[config.mk]
export PLATFORM = asap7
export DESIGN_NAME = alu_mc_flat
export DESIGN_NICKNAME = d
export VERILOG_FILES = /design/src/rtl/alu_mc_if.sv /design/src/rtl/alu_mc.sv /design/src/flat_wrapper.sv
export SDC_FILE = /design/constraint.sdc
export NUM_CORES = 1
export LEC_CHECK = 0
export BUFFER_PORTS_ARGS = -buffer_cell BUFx2_ASAP7_75t_R
export CORE_MARGIN = 1
export CORE_UTILIZATION = 40
export CORNER = WC
export DETAILED_ROUTE_END_ITERATION = 6
export SYNTH_ARGS = -nofsm -noshare
export SYNTH_HDL_FRONTEND = slang
export SYNTH_SLANG_ARGS = --single-unit
[constraint.sdc]
# times in ps, capacitances in fF
create_clock -name clk -period 1400 [get_ports clk]
set_input_delay 0 -clock clk [delete_from_list [all_inputs] [get_ports clk]]
set_output_delay 0 -clock clk [all_outputs]
set_load 3 [all_outputs]
[src/rtl/alu_mc_if.sv]
// Handshake bundle between the register-read stage and the multi-cycle ALU.
// The master drives operands and takes results; the slave is the ALU.
interface alu_mc_if #(
    parameter int WIDTH = 32
);
    logic             in_valid;
    logic             in_ready;
    logic [WIDTH-1:0] alu_in_a;
    logic [WIDTH-1:0] alu_in_b;
    logic [2:0]       opcode;
    logic             out_valid;
    logic             out_ready;
    logic [WIDTH-1:0] alu_res;
    logic [3:0]       flags;

    modport master (
        output in_valid, alu_in_a, alu_in_b, opcode, out_ready,
        input  in_ready, out_valid, alu_res, flags
    );

    modport slave (
        input  in_valid, alu_in_a, alu_in_b, opcode, out_ready,
        output in_ready, out_valid, alu_res, flags
    );
endinterface

[src/rtl/alu_mc.sv]
// Multi-cycle ALU: single-cycle add/sub/logic/compare ops plus an iterative
// shift-add multiply, with valid/ready on both sides and {N,Z,C,V} flags.
module alu_mc #(
    parameter int WIDTH = 32,
    parameter int CNT_W = $clog2(WIDTH) + 1
) (
    input  logic     clk,
    input  logic     rst,
    alu_mc_if.slave  bus
);
    typedef enum logic [1:0] {
        ST_IDLE = 2'd0,
        ST_MUL  = 2'd1,
        ST_HOLD = 2'd2
    } state_e;

    localparam logic [2:0] OP_ADD = 3'b000;
    localparam logic [2:0] OP_SUB = 3'b001;
    localparam logic [2:0] OP_AND = 3'b010;
    localparam logic [2:0] OP_OR  = 3'b011;
    localparam logic [2:0] OP_XOR = 3'b100;
    localparam logic [2:0] OP_SLT = 3'b101;
    localparam logic [2:0] OP_MUL = 3'b110;

    state_e               state_q, state_d;
    logic [2*WIDTH-1:0]   mcand_q, mcand_d;
    logic [2*WIDTH-1:0]   acc_q, acc_d;
    logic [WIDTH-1:0]     mplier_q, mplier_d;
    logic [WIDTH-1:0]     res_q, res_d;
    logic [3:0]           flags_q, flags_d;
    logic                 out_valid_q, out_valid_d;
    logic [CNT_W-1:0]     cnt_q, cnt_d;

    logic [WIDTH-1:0]     b_eff_s;
    logic [WIDTH:0]       sum_s;
    logic [WIDTH-1:0]     op_res_s;
    logic                 op_c_s;
    logic                 op_v_s;
    logic [2*WIDTH-1:0]   acc_next_s;

    function automatic logic [3:0] make_flags(input logic [WIDTH-1:0] r,
                                              input logic c, input logic v);
        return {r[WIDTH-1], (r == {WIDTH{1'b0}}), c, v};
    endfunction

    // Single-cycle datapath evaluated directly on the operand inputs at accept.
    always_comb begin
        b_eff_s  = (bus.opcode == OP_SUB) ? ~bus.alu_in_b : bus.alu_in_b;
        sum_s    = {1'b0, bus.alu_in_a} + {1'b0, b_eff_s}
                 + {{WIDTH{1'b0}}, (bus.opcode == OP_SUB)};
        op_res_s = {WIDTH{1'b0}};
        op_c_s   = 1'b0;
        op_v_s   = 1'b0;
        case (bus.opcode)
            OP_ADD, OP_SUB: begin
                op_res_s = sum_s[WIDTH-1:0];
                op_c_s   = sum_s[WIDTH];
                // SUB feeds ~B, so one sign rule covers both directions
                op_v_s   = (bus.alu_in_a[WIDTH-1] == b_eff_s[WIDTH-1]) &&
                           (sum_s[WIDTH-1] != bus.alu_in_a[WIDTH-1]);
            end
            OP_AND: op_res_s = bus.alu_in_a & bus.alu_in_b;
            OP_OR:  op_res_s = bus.alu_in_a | bus.alu_in_b;
            OP_XOR: op_res_s = bus.alu_in_a ^ bus.alu_in_b;
            OP_SLT: op_res_s = {{(WIDTH-1){1'b0}},
                                ($signed(bus.alu_in_a) < $signed(bus.alu_in_b))};
            default: op_res_s = {WIDTH{1'b0}};
        endcase
    end

    assign acc_next_s = acc_q + (mplier_q[0] ? mcand_q : {(2*WIDTH){1'b0}});

    // Next-state logic for the FSM and all datapath registers.
    always_comb begin
        state_d     = state_q;
        mcand_d     = mcand_q;
        acc_d       = acc_q;
        mplier_d    = mplier_q;
        res_d       = res_q;
        flags_d     = flags_q;
        out_valid_d = out_valid_q;
        cnt_d       = cnt_q;
        case (state_q)
            ST_IDLE: begin
                if (bus.in_valid) begin
                    if (bus.opcode == OP_MUL) begin
                        state_d  = ST_MUL;
                        mcand_d  = {{WIDTH{1'b0}}, bus.alu_in_a};
                        mplier_d = bus.alu_in_b;
                        acc_d    = {(2*WIDTH){1'b0}};
                        cnt_d    = {CNT_W{1'b0}};
                    end else begin
                        state_d     = ST_HOLD;
                        res_d       = op_res_s;
                        flags_d     = make_flags(op_res_s, op_c_s, op_v_s);
                        out_valid_d = 1'b1;
                    end
                end else begin
                    state_d = ST_IDLE;
                end
            end
            ST_MUL: begin
                // One multiplier bit per cycle, LSB first
                acc_d    = acc_next_s;
                mcand_d  = {mcand_q[2*WIDTH-2:0], 1'b0};
                mplier_d = {1'b0, mplier_q[WIDTH-1:1]};
                if (cnt_q == CNT_W'(WIDTH - 1)) begin
                    state_d     = ST_HOLD;
                    res_d       = acc_next_s[WIDTH-1:0];
                    flags_d     = make_flags(acc_next_s[WIDTH-1:0], 1'b0,
                                             |acc_next_s[2*WIDTH-1:WIDTH]);
                    out_valid_d = 1'b1;
                end else begin
                    cnt_d = cnt_q + CNT_W'(1);
                end
            end
            ST_HOLD: begin
                if (bus.out_ready) begin
                    state_d     = ST_IDLE;
                    out_valid_d = 1'b0;
                end else begin
                    out_valid_d = 1'b1;
                end
            end
            default: begin
                state_d     = ST_IDLE;
                out_valid_d = 1'b0;
            end
        endcase
    end

    // State and datapath registers; reset drops any in-flight or held result.
    always_ff @(posedge clk) begin
        if (rst) begin
            state_q     <= ST_IDLE;
            mcand_q     <= {(2*WIDTH){1'b0}};
            acc_q       <= {(2*WIDTH){1'b0}};
            mplier_q    <= {WIDTH{1'b0}};
            res_q       <= {WIDTH{1'b0}};
            flags_q     <= 4'b0000;
            out_valid_q <= 1'b0;
            cnt_q       <= {CNT_W{1'b0}};
        end else begin
            state_q     <= state_d;
            mcand_q     <= mcand_d;
            acc_q       <= acc_d;
            mplier_q    <= mplier_d;
            res_q       <= res_d;
            flags_q     <= flags_d;
            out_valid_q <= out_valid_d;
            cnt_q       <= cnt_d;
        end
    end

    assign bus.in_ready  = (state_q == ST_IDLE);
    assign bus.out_valid = out_valid_q;
    assign bus.alu_res   = res_q;
    assign bus.flags     = flags_q;
endmodule

[src/flat_wrapper.sv]
// flat-port wrapper written by rule: the top's interface ports become plain ports
module alu_mc_flat 
#(
    parameter int WIDTH = 32,
    parameter int CNT_W = $clog2(WIDTH) + 1
)
  (clk, rst, bus_in_valid, bus_alu_in_a, bus_alu_in_b, bus_opcode, bus_out_ready, bus_in_ready, bus_out_valid, bus_alu_res, bus_flags);
  alu_mc_if #(.WIDTH(WIDTH)) bus_i ();
  input  logic clk;
  input  logic rst;
  input wire logic [$bits(bus_i.in_valid)-1:0] bus_in_valid;
  input wire logic [$bits(bus_i.alu_in_a)-1:0] bus_alu_in_a;
  input wire logic [$bits(bus_i.alu_in_b)-1:0] bus_alu_in_b;
  input wire logic [$bits(bus_i.opcode)-1:0] bus_opcode;
  input wire logic [$bits(bus_i.out_ready)-1:0] bus_out_ready;
  output wire logic [$bits(bus_i.in_ready)-1:0] bus_in_ready;
  output wire logic [$bits(bus_i.out_valid)-1:0] bus_out_valid;
  output wire logic [$bits(bus_i.alu_res)-1:0] bus_alu_res;
  output wire logic [$bits(bus_i.flags)-1:0] bus_flags;
  assign bus_i.in_valid = bus_in_valid;
  assign bus_i.alu_in_a = bus_alu_in_a;
  assign bus_i.alu_in_b = bus_alu_in_b;
  assign bus_i.opcode = bus_opcode;
  assign bus_i.out_ready = bus_out_ready;
  assign bus_in_ready = bus_i.in_ready;
  assign bus_out_valid = bus_i.out_valid;
  assign bus_alu_res = bus_i.alu_res;
  assign bus_flags = bus_i.flags;
  alu_mc #(.WIDTH(WIDTH), .CNT_W(CNT_W)) u_core (.clk(clk), .rst(rst), .bus(bus_i));
endmodule
[asap7_excerpts/config.mk]
# Excerpt of asap7/config.mk
# A value set with ?= is a default, which the design's own settings replace.
export DONT_USE_CELLS          = *x1p*_ASAP7* *xp*_ASAP7*
export DONT_USE_CELLS          += SDF* ICG*
export IO_PLACER_H             ?= M4
export IO_PLACER_V             ?= M5
export PLACE_DENSITY ?= 0.60
export MIN_ROUTING_LAYER       ?= M2
export MIN_CLK_ROUTING_LAYER   ?= M4
export MAX_ROUTING_LAYER       ?= M7
[asap7_excerpts/tech.lef]
# Excerpt of asap7/lef/asap7_tech_1x_201209.lef
LAYER M1
  TYPE ROUTING ;
  DIRECTION VERTICAL ;
  PITCH 0.036 ;
  WIDTH 0.018 ;
END M1
LAYER M2
  TYPE ROUTING ;
  DIRECTION HORIZONTAL ;
  WIDTH 0.018 ;
  PITCH 0.045 0.036 ;
END M2
LAYER M3
  TYPE ROUTING ;
  DIRECTION VERTICAL ;
  PITCH 0.036 ;
  WIDTH 0.018 ;
END M3
LAYER M4
  TYPE ROUTING ;
  DIRECTION HORIZONTAL ;
  PITCH 0.048 ;
  WIDTH 0.024 ;
END M4
LAYER M5
  TYPE ROUTING ;
  DIRECTION VERTICAL ;
  PITCH 0.048 ;
  WIDTH 0.024 ;
END M5
LAYER M6
  TYPE ROUTING ;
  DIRECTION HORIZONTAL ;
  PITCH 0.064 ;
  WIDTH 0.032 ;
END M6
LAYER M7
  TYPE ROUTING ;
  DIRECTION VERTICAL ;
  PITCH 0.064 ;
  WIDTH 0.032 ;
  TYPE ROUTING ;
  DIRECTION VERTICAL ;
END M7
# Excerpt of asap7/lef/asap7sc7p5t_28_R_1x_220121a.lef
SITE asap7sc7p5t
  CLASS CORE ;
  SIZE 0.054 BY 0.270 ;
END asap7sc7p5t
[asap7_excerpts/setRC.tcl]
# Excerpt of asap7/setRC.tcl
# Resistance in kohm and capacitance in fF, per um of wire. Final timing uses extracted values instead.
set_layer_rc -layer M2 -resistance 4.62311E-02 -capacitance 1.84542E-01
set_layer_rc -layer M3 -resistance 3.63251E-02 -capacitance 1.53955E-01
set_layer_rc -layer M4 -resistance 2.03083E-02 -capacitance 1.89434E-01
set_layer_rc -layer M5 -resistance 1.93005E-02 -capacitance 1.71593E-01
set_layer_rc -layer M6 -resistance 1.18619E-02 -capacitance 1.76146E-01
set_layer_rc -layer M7 -resistance 1.25311E-02 -capacitance 1.47030E-01
set_wire_rc -signal -resistance 3.23151E-02 -capacitance 1.73323E-01
set_wire_rc -clock -resistance 5.13971E-02 -capacitance 1.44549E-01
[asap7_excerpts/cells.lib]
/* An excerpt, not the whole library; the values are those that the flow read. It holds, for a
   selection of cell families, the type with the most instances after synthesis of run 1. Some cells
   of the worst setup path after synthesis of run 1 are included. Some of that path's arcs have
   their delay table, in full. The other tables are samples, cut to their first index points. All
   files have the units and conditions of the first. Other cells, attributes and tables are omitted.
   */
/* asap7/lib/NLDM/asap7sc7p5t_AO_RVT_SS_nldm_211120.lib.gz */
library (asap7sc7p5t_AO_RVT_SS_nldm_211120) {
  delay_model : table_lookup;
  capacitive_load_unit (1,ff);
  leakage_power_unit : "1pW";
  time_unit : "1ps";
  voltage_unit : "1V";
  nom_temperature : 100;
  nom_voltage : 0.63;
  operating_conditions (PVT_0P63V_100C) {
    process : 1;
    temperature : 100;
    voltage : 0.63;
  }
  lu_table_template (delay_template_7x7_x1) {
    variable_1 : input_net_transition;
    variable_2 : total_output_net_capacitance;
  }
  power_lut_template (power_template_7x7_x1) {
    variable_1 : input_transition_time;
    variable_2 : total_output_net_capacitance;
  }
  cell (AO21x1_ASAP7_75t_R) {
    area : 0.08748;
    leakage_power () {
      value : 1595.57;
    }
    pin (Y) {
      direction : output;
      function : "(A1 * A2) + (B)";
      timing () {
        related_pin : "A1";
        timing_sense : positive_unate;
        timing_type : combinational;
        cell_fall (delay_template_7x7_x1) {
          index_1 ("5, 10, 20, 40, 80, 160, 320");
          index_2 ("0.72, 1.44, 2.88, 5.76, 11.52, 23.04, 46.08");
          values ( \
            "29.6565, 34.2718, 42.2126, 56.7013, 84.7795, 140.547, 251.876", \
            "31.0481, 35.7188, 43.6294, 58.1717, 86.1846, 141.979, 253.294", \
            "33.9511, 38.566, 46.5066, 61.0042, 89.1069, 144.897, 256.216", \
            "39.9389, 44.5827, 52.5318, 67.0777, 95.1715, 150.938, 262.283", \
            "48.8057, 53.6596, 61.813, 76.6121, 104.773, 160.547, 271.89", \
            "60.6474, 65.8104, 74.2481, 89.0821, 117.506, 173.534, 284.867", \
            "76.6073, 82.1976, 91.075, 106.172, 134.459, 190.638, 302.371" \
          );
        }
      }
      internal_power () {
        related_pin : "B";
        when : "(!A1 * !A2)";
        rise_power (power_template_7x7_x1) {
          index_1 ("5, 10");
          index_2 ("0.72, 1.44");
          values ( \
            "0.0825674, 0.085276", \
            "0.0801757, 0.0829891" \
          );
        }
      }
    }
    pin (A1) {
      direction : input;
      capacitance : 0.514506;
      rise_capacitance : 0.514506;
      fall_capacitance : 0.50706;
    }
    pin (A2) {
      direction : input;
      capacitance : 0.528252;
      rise_capacitance : 0.528014;
      fall_capacitance : 0.528252;
    }
    pin (B) {
      direction : input;
      capacitance : 0.529141;
      rise_capacitance : 0.525341;
      fall_capacitance : 0.529141;
    }
  }
}
/* asap7/lib/NLDM/asap7sc7p5t_INVBUF_RVT_SS_nldm_220122.lib.gz */
library (asap7sc7p5t_INVBUF_RVT_SS_nldm_211120) {
  cell (BUFx2_ASAP7_75t_R) {
    area : 0.0729;
    leakage_power () {
      value : 1885.9;
    }
    pin (Y) {
      direction : output;
      function : "A";
    }
    pin (A) {
      direction : input;
      capacitance : 0.5065;
      rise_capacitance : 0.5065;
      fall_capacitance : 0.506375;
    }
  }
}
/* asap7/lib/NLDM/asap7sc7p5t_OA_RVT_SS_nldm_211120.lib.gz */
library (asap7sc7p5t_OA_RVT_SS_nldm_211120) {
  lu_table_template (delay_template_7x7_x1) {
    variable_1 : input_net_transition;
    variable_2 : total_output_net_capacitance;
  }
  cell (OA211x2_ASAP7_75t_R) {
    area : 0.11664;
    pin (Y) {
      direction : output;
      function : "(A1 * B * C) + (A2 * B * C)";
      timing () {
        related_pin : "A1";
        timing_sense : positive_unate;
        timing_type : combinational;
        cell_fall (delay_template_7x7_x1) {
          index_1 ("5, 10, 20, 40, 80, 160, 320");
          index_2 ("1.44, 2.88, 5.76, 11.52, 23.04, 46.08, 92.16");
          values ( \
            "48.7493, 54.8439, 64.547, 80.7502, 109.99, 166.318, 278.167", \
            "49.9649, 56.0692, 65.7736, 81.9416, 111.195, 167.538, 279.357", \
            "52.2261, 58.3237, 67.9616, 84.1614, 113.373, 169.702, 281.57", \
            "56.8861, 62.9885, 72.6912, 88.8438, 118.083, 174.419, 286.267", \
            "65.9658, 72.1268, 81.8807, 97.9023, 127.023, 183.384, 295.138", \
            "79.7234, 86.2773, 96.5354, 113.163, 142.785, 199.203, 310.913", \
            "99.7409, 106.917, 117.877, 135.451, 165.633, 221.99, 334.234" \
          );
        }
      }
    }
    pin (A1) {
      direction : input;
      capacitance : 0.452518;
      rise_capacitance : 0.450054;
      fall_capacitance : 0.452518;
    }
    pin (A2) {
      direction : input;
      capacitance : 0.481403;
      rise_capacitance : 0.481403;
      fall_capacitance : 0.480953;
    }
    pin (B) {
      direction : input;
      capacitance : 0.364942;
      rise_capacitance : 0.364942;
      fall_capacitance : 0.359935;
    }
    pin (C) {
      direction : input;
      capacitance : 0.375156;
      rise_capacitance : 0.375156;
      fall_capacitance : 0.368269;
    }
  }
}
/* asap7/lib/NLDM/asap7sc7p5t_SIMPLE_RVT_SS_nldm_211120.lib.gz */
library (asap7sc7p5t_SIMPLE_RVT_SS_nldm_211120) {
  power_lut_template (power_template_7x7_x1) {
    variable_1 : input_transition_time;
    variable_2 : total_output_net_capacitance;
  }
  cell (NOR2x1_ASAP7_75t_R) {
    area : 0.08748;
    leakage_power () {
      value : 1352.53;
    }
    pin (Y) {
      direction : output;
      function : "(!A * !B)";
      internal_power () {
        related_pin : "B";
        rise_power (power_template_7x7_x1) {
          index_1 ("5, 10");
          index_2 ("0.72, 1.44");
          values ( \
            "0.179063, 0.181669", \
            "0.174262, 0.177388" \
          );
        }
      }
    }
    pin (A) {
      direction : input;
      capacitance : 0.940205;
      rise_capacitance : 0.913092;
      fall_capacitance : 0.940205;
    }
    pin (B) {
      direction : input;
      capacitance : 0.955654;
      rise_capacitance : 0.955654;
      fall_capacitance : 0.953931;
    }
  }
}
The excerpt's cells in the synthesized netlist of run 1
{"lib_cell": "AO21x1", "n": 272, "total_area_um2": 23.795}
{"lib_cell": "BUFx2", "n": 233, "total_area_um2": 16.986}
{"lib_cell": "NOR2x1", "n": 228, "total_area_um2": 19.945}
{"lib_cell": "OA211x2", "n": 58, "total_area_um2": 6.765}
{"lib_cell": "types not in the excerpt (44)", "n": 2112, "total_area_um2": 269.030}
{"lib_cell": "total", "n": 2903, "total_area_um2": 336.521}

Cell delays on the worst setup path before layout of run 1
No wires, ideal clock.
{"block": "synth_launch", "path_type": "reg-to-reg", "launch_clock_arrival_ps": 0.0}
{"lib_cell": "DFFHQNx1", "pins": "CLK -> QN", "edge_in_out": "rise -> rise", "input_slew_ps": 0.0, "fanout": 2, "load_cap_fF": 1.71, "cell_delay_ps": 77.1, "out_arrival_ps": 77.1}
{"lib_cell": "BUFx6f", "pins": "A -> Y", "edge_in_out": "rise -> rise", "input_slew_ps": 42.7, "fanout": 10, "load_cap_fF": 8.14, "cell_delay_ps": 39.9, "out_arrival_ps": 116.9}
{"lib_cell": "BUFx3", "pins": "A -> Y", "edge_in_out": "rise -> rise", "input_slew_ps": 26.1, "fanout": 10, "load_cap_fF": 8.00, "cell_delay_ps": 44.5, "out_arrival_ps": 161.4}
{"lib_cell": "BUFx3", "pins": "A -> Y", "edge_in_out": "rise -> rise", "input_slew_ps": 43.9, "fanout": 10, "load_cap_fF": 7.43, "cell_delay_ps": 48.9, "out_arrival_ps": 210.4}
{"lib_cell": "BUFx4f", "pins": "A -> Y", "edge_in_out": "rise -> rise", "input_slew_ps": 41.6, "fanout": 10, "load_cap_fF": 6.10, "cell_delay_ps": 41.6, "out_arrival_ps": 252.0}
{"lib_cell": "BUFx3", "pins": "A -> Y", "edge_in_out": "rise -> rise", "input_slew_ps": 28.1, "fanout": 10, "load_cap_fF": 7.32, "cell_delay_ps": 43.7, "out_arrival_ps": 295.7}
{"lib_cell": "BUFx2", "pins": "A -> Y", "edge_in_out": "rise -> rise", "input_slew_ps": 40.8, "fanout": 10, "load_cap_fF": 6.82, "cell_delay_ps": 55.3, "out_arrival_ps": 351.0}
{"lib_cell": "BUFx2", "pins": "A -> Y", "edge_in_out": "rise -> rise", "input_slew_ps": 53.9, "fanout": 10, "load_cap_fF": 7.58, "cell_delay_ps": 61.2, "out_arrival_ps": 412.2}
{"lib_cell": "NOR2x1", "pins": "A -> Y", "edge_in_out": "rise -> fall", "input_slew_ps": 59.5, "fanout": 1, "load_cap_fF": 1.84, "cell_delay_ps": 36.0, "out_arrival_ps": 448.1}
{"lib_cell": "FAx1", "pins": "B -> CON", "edge_in_out": "fall -> rise", "input_slew_ps": 36.5, "fanout": 4, "load_cap_fF": 2.39, "cell_delay_ps": 62.1, "out_arrival_ps": 510.3}
{"lib_cell": "AO221x1", "pins": "B1 -> Y", "edge_in_out": "rise -> rise", "input_slew_ps": 99.2, "fanout": 1, "load_cap_fF": 0.86, "cell_delay_ps": 60.0, "out_arrival_ps": 570.3}
{"lib_cell": "OA221x2", "pins": "A2 -> Y", "edge_in_out": "rise -> rise", "input_slew_ps": 24.9, "fanout": 4, "load_cap_fF": 3.41, "cell_delay_ps": 43.9, "out_arrival_ps": 614.2}
{"lib_cell": "AOI211x1", "pins": "C -> Y", "edge_in_out": "rise -> fall", "input_slew_ps": 32.4, "fanout": 2, "load_cap_fF": 0.93, "cell_delay_ps": 20.5, "out_arrival_ps": 634.8}
{"lib_cell": "OA211x2", "pins": "A1 -> Y", "edge_in_out": "fall -> fall", "input_slew_ps": 36.0, "fanout": 3, "load_cap_fF": 1.91, "cell_delay_ps": 57.9, "out_arrival_ps": 692.7}
{"lib_cell": "OA211x2", "pins": "A1 -> Y", "edge_in_out": "fall -> fall", "input_slew_ps": 26.9, "fanout": 1, "load_cap_fF": 0.51, "cell_delay_ps": 49.9, "out_arrival_ps": 742.6}
{"lib_cell": "OR3x1", "pins": "C -> Y", "edge_in_out": "fall -> fall", "input_slew_ps": 19.7, "fanout": 3, "load_cap_fF": 2.31, "cell_delay_ps": 57.2, "out_arrival_ps": 799.8}
{"lib_cell": "AO21x1", "pins": "A1 -> Y", "edge_in_out": "fall -> fall", "input_slew_ps": 34.4, "fanout": 2, "load_cap_fF": 1.30, "cell_delay_ps": 42.0, "out_arrival_ps": 841.8}
{"lib_cell": "AO21x1", "pins": "A2 -> Y", "edge_in_out": "fall -> fall", "input_slew_ps": 21.1, "fanout": 2, "load_cap_fF": 1.42, "cell_delay_ps": 37.5, "out_arrival_ps": 879.3}
{"lib_cell": "AO21x1", "pins": "A2 -> Y", "edge_in_out": "fall -> fall", "input_slew_ps": 22.0, "fanout": 1, "load_cap_fF": 0.89, "cell_delay_ps": 34.4, "out_arrival_ps": 913.6}
{"lib_cell": "XOR2x2", "pins": "B -> Y", "edge_in_out": "fall -> fall", "input_slew_ps": 17.0, "fanout": 2, "load_cap_fF": 1.45, "cell_delay_ps": 43.1, "out_arrival_ps": 956.7}
{"lib_cell": "OR3x1", "pins": "A -> Y", "edge_in_out": "fall -> fall", "input_slew_ps": 18.8, "fanout": 1, "load_cap_fF": 0.43, "cell_delay_ps": 40.8, "out_arrival_ps": 997.5}
{"lib_cell": "OR5x1", "pins": "B -> Y", "edge_in_out": "fall -> fall", "input_slew_ps": 16.0, "fanout": 1, "load_cap_fF": 1.00, "cell_delay_ps": 68.1, "out_arrival_ps": 1065.6}
{"lib_cell": "OA31x2", "pins": "A3 -> Y", "edge_in_out": "fall -> fall", "input_slew_ps": 29.3, "fanout": 1, "load_cap_fF": 0.52, "cell_delay_ps": 39.1, "out_arrival_ps": 1104.8}
{"block": "synth_path_end", "arrival_ps": 1104.8, "required_time_ps": 1390.2, "slack_ps": 285.4}

==> metrics, run 1 <==
status finished, final reports clean; Worst EP arrival 1236 ps; core area 836 um2; Leakage Power 4630 nW; pin count of the biggest net entering global routing 93; Mapped Area 337 um2; routing usage on M3 24.8%; Mapped Avg Cell Area 0.116 um2; Ports 109; ANT cells 0; TritonCTS buffer count 16; Final period util 80.3%; latest clock arrival within the worst-skew pair 128 ps; skew final 15.0 ps; GRT busiest layer M3; Final TNS setup 0 ps; synth warn 1; via count 27,600; worst path required time 1512 ps; Total GRT Usage 11.0%; Layout Area Growth over Synthesis 4.98%; startpoint types register; clk sinks 204; M4 usage 1.70%; RSZ-0062 raised after global routing no; Die W 31.0 um; ys async rst share 0%; first-pass GRT wire length 13.7 mm; grt ovf 0; die area 961 um2; num rows 107; Worst-Margin Slew 281 ps; post_cts resized 0; PortBufs 108; RePlAce Congestion 0.631; Max Fclk 0.890 GHz; CTS tree done; DP Wirelength 6.77 mm; DRC viols 0; routed len/inst 2.83 um; post-synth top area cell DFFHQNx1; number of setup buffers added after CTS 0; final setup violation count 0; clock transition at the registers of the reported paths 23 ps; Slew Viols, Final 0; cell count after synthesis 2,903; power after layout 0.403 mW; Die Ht 31.0 um; Post-CTS Hold Fix Bufs 158; share of the synthesized area in the top cell type 17.7%; Net Count, Synth 2,976; CTS Root Buffer Type BUFx8; Final ANT Viol Nets 0; Yosys cell types 48; Power Dens Cells 1140 nW/um2; Main synth FF type DFFHQNx1; drt first pass iters 4; Crit Path Class register to register; largest cells by area after synthesis DFFHQNx1, XNOR2x2, AO21x1, NOR2x1, OA21x2; number of global-route vias before repair 24,800; max capacitance violation total 0; top post-synthesis cells by count AO21x1, BUFx2, NOR2x1; Clock Tree Buf Depth 3; FF+latch count, synth 204; top-count cell post-synth AO21x1; min-delay worst type input pin to register; 1st-iter DRT viols 653; register area share after synthesis 17.7%; endpoint type of the worst setup path register; H-tree levels 1; fraction of layout cells with a size suffix above 1 42.2%; Routed WL 9.16 mm; crit path time final 1124 ps; M2 usage 24.7%; Hold Vio Cnt, Final 0; Initial Util 40.2%; Nets 3,030; peak supply drop 573 uV; critical path fanouts, max 61; slew margin rel. 12.1%; routed vias/inst 8.52
## kinds of logic after synthesis
logic type	Yosys count	share of synthesized area, %
AO/OA/AOI/OAI	935	32.1
XOR/XNOR	251	12.0
adder cells (fa/ha/maj)	90	3.55
buffers and inverters	474	8.65
flip-flops	204	17.7
AND/OR/NAND/NOR	949	26.1
## metal layers
layer / wire length [um] / share of wire, %
M2: 3400 / 37
M6: 0 / 0
M7: 0 / 0
M5: 225 / 2.5
M3: 4780 / 52
M4: 754 / 8.2
## cells in the final DEF (no fill, tap or decap), types with 11 or more instances in the layout
| cell type | synthesis | routed |
|---|---|---|
| AO32x1 | 87 | 87 |
| AOI21x1 | 76 | 76 |
| OA22x2 | 23 | 23 |
| AO21x1 | 272 | 272 |
| AND5x1 | 15 | 15 |
| XNOR2x2 | 163 | 163 |
| NOR2x1 | 228 | 228 |
| OR3x1 | 130 | 130 |
| INVx1 | 216 | 214 |
| BUFx16f | 0 | 14 |
| OA211x2 | 58 | 58 |
| OAI22x1 | 19 | 19 |
| OR2x2 | 97 | 97 |
| AO221x1 | 52 | 52 |
| OA31x2 | 11 | 11 |
| NAND2x1 | 85 | 85 |
| DFFHQNx1 | 204 | 203 |
| AND3x1 | 79 | 79 |
| BUFx2 | 233 | 285 |
| AOI22x1 | 18 | 18 |
| MAJx2 | 88 | 88 |
| NOR3x1 | 14 | 14 |
| AND4x1 | 52 | 52 |
| AND2x2 | 180 | 180 |
| XOR2x2 | 88 | 88 |
| OA21x2 | 194 | 194 |
| AOI211x1 | 40 | 40 |
| OAI21x1 | 49 | 49 |
| OR4x1 | 37 | 37 |
| NAND3x1 | 20 | 20 |
## where the power goes
| group | switching [mW] | internal [mW] |
|---|---|---|
| clock network | 0.0553 | 0.0742 |
| logic | 0.0653 | 0.0554 |
| registers | 0.00411 | 0.144 |
| total | 0.125 | 0.274 |
## per-stage QoR
| step | hold WS (ps) | utilization [%] | worst slack, ps | instance area (um2) | std cells |
|---|---|---|---|---|---|
| floorplan | 6.88 | - | 285 | 337 | 2903 |
| global placement | 49.3 | 40.1 | 316 | 335 | 3049 |
| detailed placement | 50.8 | 40.1 | 303 | 335 | 3049 |
| CTS | 0.267 | 42.2 | 293 | 353 | 3234 |
| global route | 0.183 | 42.2 | 240 | 353 | 3234 |
| finish | 5.59 | 42.2 | 276 | 353 | 3234 |
## worst max-delay path, cell delays in order, from the launching register on
cell	delay (ps)
DFFHQNx3	195
BUFx5	134
BUFx5	133
NOR2x1	50
XNOR2x2	65
AND2x2	44
AND2x2	40
AND5x1	71
AO221x1	50
AO21x1	30
AO21x1	27
XNOR2x2	38
AND5x1	61
NAND3x1	20
OR5x1	78
OA31x2	40
## path summary, 6_finish.rpt
check                        from              endpoint  slack, ps  depth (start not counted)
min                  bus_in_valid  u_core.bus.out_valid          6                          7
min reg2reg  u_core.bus.out_valid  u_core.bus.out_valid         80                          1
max            u_core.mplier_q[0]   u_core.bus.flags[0]        276                         15
max reg2reg    u_core.mplier_q[0]   u_core.bus.flags[0]        276                         15
## area by class of cell
class                           count  area [um2]
Tap cell                          268        7.81
Timing Repair Buffer              294        22.0
Clock inverter                      4       0.365
Clock buffer                       23        6.23
Sequential cell                   204        59.5
Multi-Input combinational cell   2225         248
Fill cell                        4203         483
Inverter                          216        9.48
## sequential cells by signal (all words and copies together) (netlist names)
register	flops
u_core.state_q	2
u_core.bus.alu_res	31
u_core.bus.flags	4
u_core.cnt_q	6
u_core.mplier_q	32
u_core.bus.out_valid	1
u_core.acc_q	64
u_core.mcand_q	64
(Power assumes the default switching activity.)
==> inputs of run 2 (changes only) <==
==> constraint.sdc (replaced) <==
# times in ps, capacitances in fF
create_clock -name clk -period 1015 [get_ports clk]
set_input_delay 0 -clock clk [delete_from_list [all_inputs] [get_ports clk]]
set_output_delay 0 -clock clk [all_outputs]
set_load 3 [all_outputs]
==> run 2 against run 1 <==
  * Critical path depth stayed put
  * First-iteration DRC count is 18% lower
  * Worst setup slack worse by 200 ps
  * Cell area hardly changed
  * Sequential power is 38% higher
  * Register-to-register slack worse by 200 ps
  * Clock power is 35% higher
  * Combinational power is 37% higher
  * Flip-flop and latch count stayed put
  * Count of clock-buffer cells in the layout is 1 higher
  * Non-clock buffer count is 7 lower
  * Utilization hardly changed
==> metrics, run 2 (same netlist as run 1, synthesis figures left out) <==
status finished, final reports clean; PortBufs 108 (unchanged); DRC viols 0 (unchanged); sw frac 30.8% (-0.13 points); endpoint type of the worst setup path register; worst path required time 1126 ps (-386 ps); startpoint types register; peak supply drop 959 uV (+67%); H-tree levels 1 (unchanged); RePlAce Congestion 0.624 (-1.1%); Sw Pwr 0.170 mW (+36%); Max Fclk 1.06 GHz (+19%); CTS Root Buffer Type BUFx8; Ports 109 (unchanged); pin count of the biggest net entering global routing 77 (-17%); Slew Viols, Final 0 (unchanged); Hold Vio Cnt, Final 0 (unchanged); Clock Tree Buf Depth 3 (unchanged); skew final 10.0 ps (-5.02 ps); Flop pwr share 37.2% (+0.3 points); clk sinks 204 (unchanged); combinational share of power 31.0% (about the same); via count 27,600 (+0.0036%); fraction of layout cells with a size suffix above 1 42.0% (-0.20 points); clock transition at the registers of the reported paths 23 ps (about the same); max capacitance violation total 0 (unchanged); TritonCTS buffer count 15 (-1); RSZ-0062 raised after global routing no; Routed WL 9.22 mm (+0.63%); first-pass GRT wire length 13.7 mm (-0.45%); final core occ 42.3% (about the same); cell chain of the critical path BUFx6f -> INVx1 -> BUFx2 -> OA21x2 -> OA31x2 -> NOR2x1 -> AND4x1 -> OR3x1 -> OAI21x1 -> OAI21x1 -> XNOR2x2 -> AND5x1 -> NAND3x1 -> OR5x1 -> OA31x2; internal power 0.376 mW (+37%); number of setup buffers added after CTS 0 (unchanged); latest clock arrival within the worst-skew pair 122 ps (-6 ps); Final TNS setup 0 ps (unchanged); Die W 31.0 um (unchanged); critical path fanouts, max 28 (-54%); Crit Path Class register to register; CP max stage cell DFFHQNx3; 1st-iter DRT viols 534 (-18%); WP buf/inv 3 (+1); Worst EP arrival 1052 ps (-184 ps); most frequent cells in the layout AO21x1, BUFx2, NOR2x1; CTS tree done; Final period util 92.8% (+12 points); Final ANT Viol Nets 0 (unchanged); core area 836 um2 (unchanged); number of global-route vias before repair 24,800 (+0.14%); routed vias/inst 8.55 (+0.31%); Worst-Margin Slew 255 ps (-26.7 ps); Nets 3,022 (-0.26%); Leakage Power 4660 nW (+0.51%); Die Ht 31.0 um (unchanged); num rows 107 (unchanged); final setup violation count 0 (unchanged); Clk pwr share 31.8% (-0.4 points); die area 961 um2 (unchanged); Total GRT Usage 11.0% (-0.018 points); grt ovf 0 (unchanged); min-delay worst type input pin to register; ANT cells 0 (unchanged); Power Dens Cells 1560 nW/um2 (+36%); Crit path max-delay family simple AND/OR/NAND/NOR gates; DP Wirelength 6.94 mm (+2.5%); crit path time final 941 ps (-183 ps); routed len/inst 2.86 um (+0.95%); Layout Area Growth over Synthesis 5.01% (about the same); slew margin rel. 20.4% (+8.4 points); drt first pass iters 4 (unchanged); largest registers u_core.acc_q (64), u_core.mcand_q (64), u_core.mplier_q (32); CP peak stage delay 110 ps (-85 ps); commonest non-fill, non-tap cell in the layout AO21x1; Initial Util 40.2% (unchanged)
-- run 2: repair_timing --
action | CTS | global route
gates resized for setup | 0 | 0
setup endpoints to repair | 0 | 0
hold buffers | 133 | 0
hold endpoints to repair | 74 | 0
-- run 2: area by class of cell --
type	instances	area, um2
Clock buffer	24	6.25
Sequential cell	204	59.5
Fill cell	4113	483
Timing Repair Buffer	287	22.4
Inverter	216	9.48
Tap cell	268	7.81
Multi-Input combinational cell	2225	248
-- run 2: final timing paths --
check	startpoint	to	slack, ps	depth (start not counted)
setup reg to reg	u_core.mplier_q[0]	u_core.bus.flags[0]	74	15
hold reg to reg	u_core.bus.out_valid	u_core.bus.out_valid	80	1
setup / recovery	u_core.mplier_q[0]	u_core.bus.flags[0]	74	15
hold / removal	bus_alu_in_b[17]	u_core.mplier_q[17]	3	5
-- run 2: routing by layer --
layer / wire length, um / vias up / global-route usage (%)
M1: - / 10300 / -
M2: 3370 / 15500 / 24.5
M3: 4860 / 1613 / 24.9
M4: 778 / 145 / 1.82
M5: 203 / 0 / 1.55
M6: 0 / 0 / 0
M7: 0 / - / 0
-- run 2: metrics by stage --
stage | setup slack [ps] | power, mW | hold WS [ps] | cells | instance area (um2)
floorplan | 0.347 | 0.347 | 6.88 | 2903 | 337
global placement | 106 | 0.372 | 59.3 | 3065 | 337
detailed placement | 98.9 | 0.373 | 58.5 | 3065 | 337
CTS | 87.9 | 0.550 | 0.307 | 3222 | 353
global route | 55.9 | 0.564 | 0.666 | 3224 | 353
finish | 73.5 | 0.550 | 3.11 | 3224 | 353
-- run 2: power groups by stage --
stage	clock, mW	combinational (mW)	sequential, mW
3_5_place_dp	0	0.162	0.211
5_1_grt	0.182	0.177	0.205
3_3_place_gp	0	0.161	0.211
6_report	0.175	0.171	0.205
2_1_floorplan	0	0.139	0.209
4_1_cts	0.176	0.170	0.205
-- run 2: worst reg2reg max path, stage delays in order (launching register included) --
cell and delay (ps):
DFFHQNx3 110, BUFx6f 51, INVx1 113, BUFx2 89, OA21x2 51, OA31x2 44
NOR2x1 33, AND4x1 41, OR3x1 50, OAI21x1 50, OAI21x1 39, XNOR2x2 54
AND5x1 65, NAND3x1 21, OR5x1 78, OA31x2 40
==> inputs of run 3 (changes only) <==
==> constraint.sdc (replaced) <==
# times in ps, capacitances in fF
create_clock -name clk -period 890 [get_ports clk]
set_input_delay 0 -clock clk [delete_from_list [all_inputs] [get_ports clk]]
set_output_delay 0 -clock clk [all_outputs]
set_load 3 [all_outputs]
==> run 3 against run 2 <==
  * Clock skew rose by 1.5 ps
  * Via count rose by 0.74%
  * Highest routed layer unchanged
  * Combinational power rose by 16%
  * Hold slack barely moved
  * Utilization rose by 0.94 points
  * Clock power rose by 13%
  * Non-clock buffer count rose by 93
  * Register-to-register slack got worse by 71 ps
  * Cell count rose by 3.0%
  * Global-route usage barely moved
  * Flip-flop and latch count did not move
  * Worst setup slack got worse by 71 ps
==> metrics, run 3 (same netlist as run 1, synthesis figures left out) <==
status finished, final reports clean; Nets 3,116 (+3.1%); Total GRT Usage 11.1% (+0.031 points); Sw Pwr 0.196 mW (+16%); Worst EP arrival 1004 ps (-48 ps); Max Fclk 1.13 GHz (+6.1%); routed vias/inst 8.36 (-2.2%); Slew Viols, Final 0 (unchanged); num rows 107 (unchanged); H-tree levels 1 (unchanged); M4 wire length 752 um (-3.3%); fin cells 3,320 (+3.0%); skew final 11.5 ps (+1.50 ps); largest registers u_core.acc_q (64), u_core.mcand_q (64), u_core.mplier_q (32); final setup violation count 0 (unchanged); Ports 109 (unchanged); Worst-Margin Slew 251 ps (-3.98 ps); DRT M2 WL 3.36 mm (-0.36%); Layout Area Growth over Synthesis 7.34%; final core occ 43.2% (+0.94 points); crit path capture u_core.bus.flags[0]; sw frac 31.2% (+0.35 points); pin count of the biggest net entering global routing 53 (-31%); 1st-iter DRT viols 646 (+21%); crit path time final 887 ps (-54.5 ps); die area 961 um2 (unchanged); CTS tree done; WP buf/inv 3 (unchanged); startpoint types register; placed cells 3,127 (+2.0%); M3 WL 4.94 mm (+1.6%); grt ovf 0 (unchanged); highest metal used M5; Initial Util 40.2% (unchanged); Crit. path cell count 15 (unchanged); CP startpoint u_core.mplier_q[0]; Most common cell on crit path AO21x1; fraction of layout cells with a size suffix above 1 44.1% (+2.2 points); Die W 31.0 um (unchanged); max capacitance violation total 0 (unchanged); routed len/inst 2.78 um (-2.8%); r2r setup slk 3 ps (-71 ps); TritonCTS buffer count 16 (+1); clk sinks 204 (unchanged); most frequent cells in the layout BUFx2, AO21x1, NOR2x1; DP Wirelength 7.09 mm (+2.2%); commonest non-fill, non-tap cell in the layout BUFx2; Die Ht 31.0 um (unchanged); PortBufs 108 (unchanged); number of global-route vias before repair 25,100 (+1.3%); drt first pass iters 4 (unchanged); peak supply drop 1140 uV (+19%); latest clock arrival within the worst-skew pair 126 ps (+4 ps); clock transition at the registers of the reported paths 23 ps (about the same); Final TNS setup 0 ps (unchanged); first-pass GRT wire length 13.8 mm (+0.70%); slew margin rel. 21.6% (+1.2 points); Reg2Reg Depth 15 (unchanged); internal power 0.428 mW (+14%); pre-CTS setup slack -0.970 ps (-99.9 ps); Final ANT Viol Nets 0 (unchanged); Power Dens Cells 1740 nW/um2 (+12%); worst r2r src u_core.mplier_q[0]; Crit path max-delay family compound AO/OA/AOI/OAI gates; combinational share of power 31.4% (+0.4 points); critical path fanouts, max 15 (-46%); worst path required time 1007 ps (-118 ps); worst hold slack 3.11 ps (+0.000550 ps); RePlAce Congestion 0.607 (-2.8%); RSZ-0062 raised after global routing yes; Crit Path Class register to register; DRC viols 0 (unchanged); cell chain of the critical path BUFx6f -> BUFx6f -> BUFx2 -> AO21x1 -> AO32x1 -> OA211x2 -> OA211x2 -> OR3x1 -> AO21x1 -> AO21x1 -> AO21x1 -> XOR2x2 -> OR3x1 -> OR5x1 -> OA31x2; Routed WL 9.23 mm (+0.12%); Clk pwr share 31.4% (-0.4 points); CP peak stage delay 130 ps (+20 ps); Clock Tree Buf Depth 3 (unchanged); ANT cells 0 (unchanged); CTS Root Buffer Type BUFx8; endpoint type of the worst setup path register; CP max stage cell DFFHQNx3; via count 27,800 (+0.74%); reg2reg end u_core.bus.flags[0]; Final period util 99.7% (+6.9 points); Leakage Power 4850 nW (+4.1%); core area 836 um2 (unchanged); Final WS setup 3.00 ps (-70.5 ps); Hold Vio Cnt, Final 0 (unchanged); Flop pwr share 37.1% (about the same); min-delay worst type input pin to register
==> run 3: cell count changes in the layout (fill, tap and decap cells not counted), sizes merged <==
cell  change
INV       +3
BUF      +93
==> run 3: layer usage <==
layer	GRT usage, %	vias up
M1	-	10500
M2	24.7	15600
M3	25.3	1519
M4	1.58	144
M5	1.27	0
M6	0	0
M7	0	-
==> run 3: how the worst min path moves through the flow <==
| stage | start | end | depth (start not counted) |
|---|---|---|---|
| 4_1_cts | bus_alu_in_a[4] | u_core.mcand_q[4] | 4 |
| 3_3_place_gp | bus_alu_in_b[0] | u_core.mplier_q[0] | 3 |
| 3_5_place_dp | bus_alu_in_b[0] | u_core.mplier_q[0] | 3 |
| 2_1_floorplan | bus_alu_in_b[0] | u_core.mplier_q[0] | 2 |
| 5_1_grt | bus_alu_in_a[4] | u_core.mcand_q[4] | 4 |
| 6_report | bus_alu_in_a[4] | u_core.mcand_q[4] | 4 |
==> run 3: worst min-delay path, delay by kind of cell <==
kind / cells / cell delay [ps]
AO/OA/AOI/OAI: 2 / 78
buffers and inverters: 2 / 67
==> run 3: area by class of cell <==
cell class	instances	area, um2
Sequential cell	204	59.5
Fill cell	4218	475
Inverter	216	9.49
Multi-Input combinational cell	2225	248
Clock buffer	24	6.07
Timing Repair Buffer	380	29.8
Clock inverter	3	0.248
Tap cell	268	7.81
==> run 3: through the flow <==
stage / cell area, um2 / power (mW)
6_report: 361 / 0.629
5_1_grt: 361 / 0.646
4_1_cts: 360 / 0.629
3_5_place_dp: 342 / 0.426
3_3_place_gp: 342 / 0.425
2_1_floorplan: 338 / 0.397
==> run 3: timing repair <==
item                                    in CTS  in global routing
cloned                                       0                  2
setup buffers                                2                  9
pin swaps                                    3                 12
hold buffers                               152                  1
endpoints found under the hold margin       86                  1
endpoints found under the setup margin       1                  3
==> run 3: power groups by stage <==
stage          Sequential, mW  Combinational (mW)  Clock [mW]
3_5_place_dp            0.240               0.186           0
5_1_grt                 0.234               0.205       0.207
4_1_cts                 0.233               0.196       0.199
3_3_place_gp            0.240               0.185           0
6_report                0.233               0.198       0.198
2_1_floorplan           0.238               0.159           0
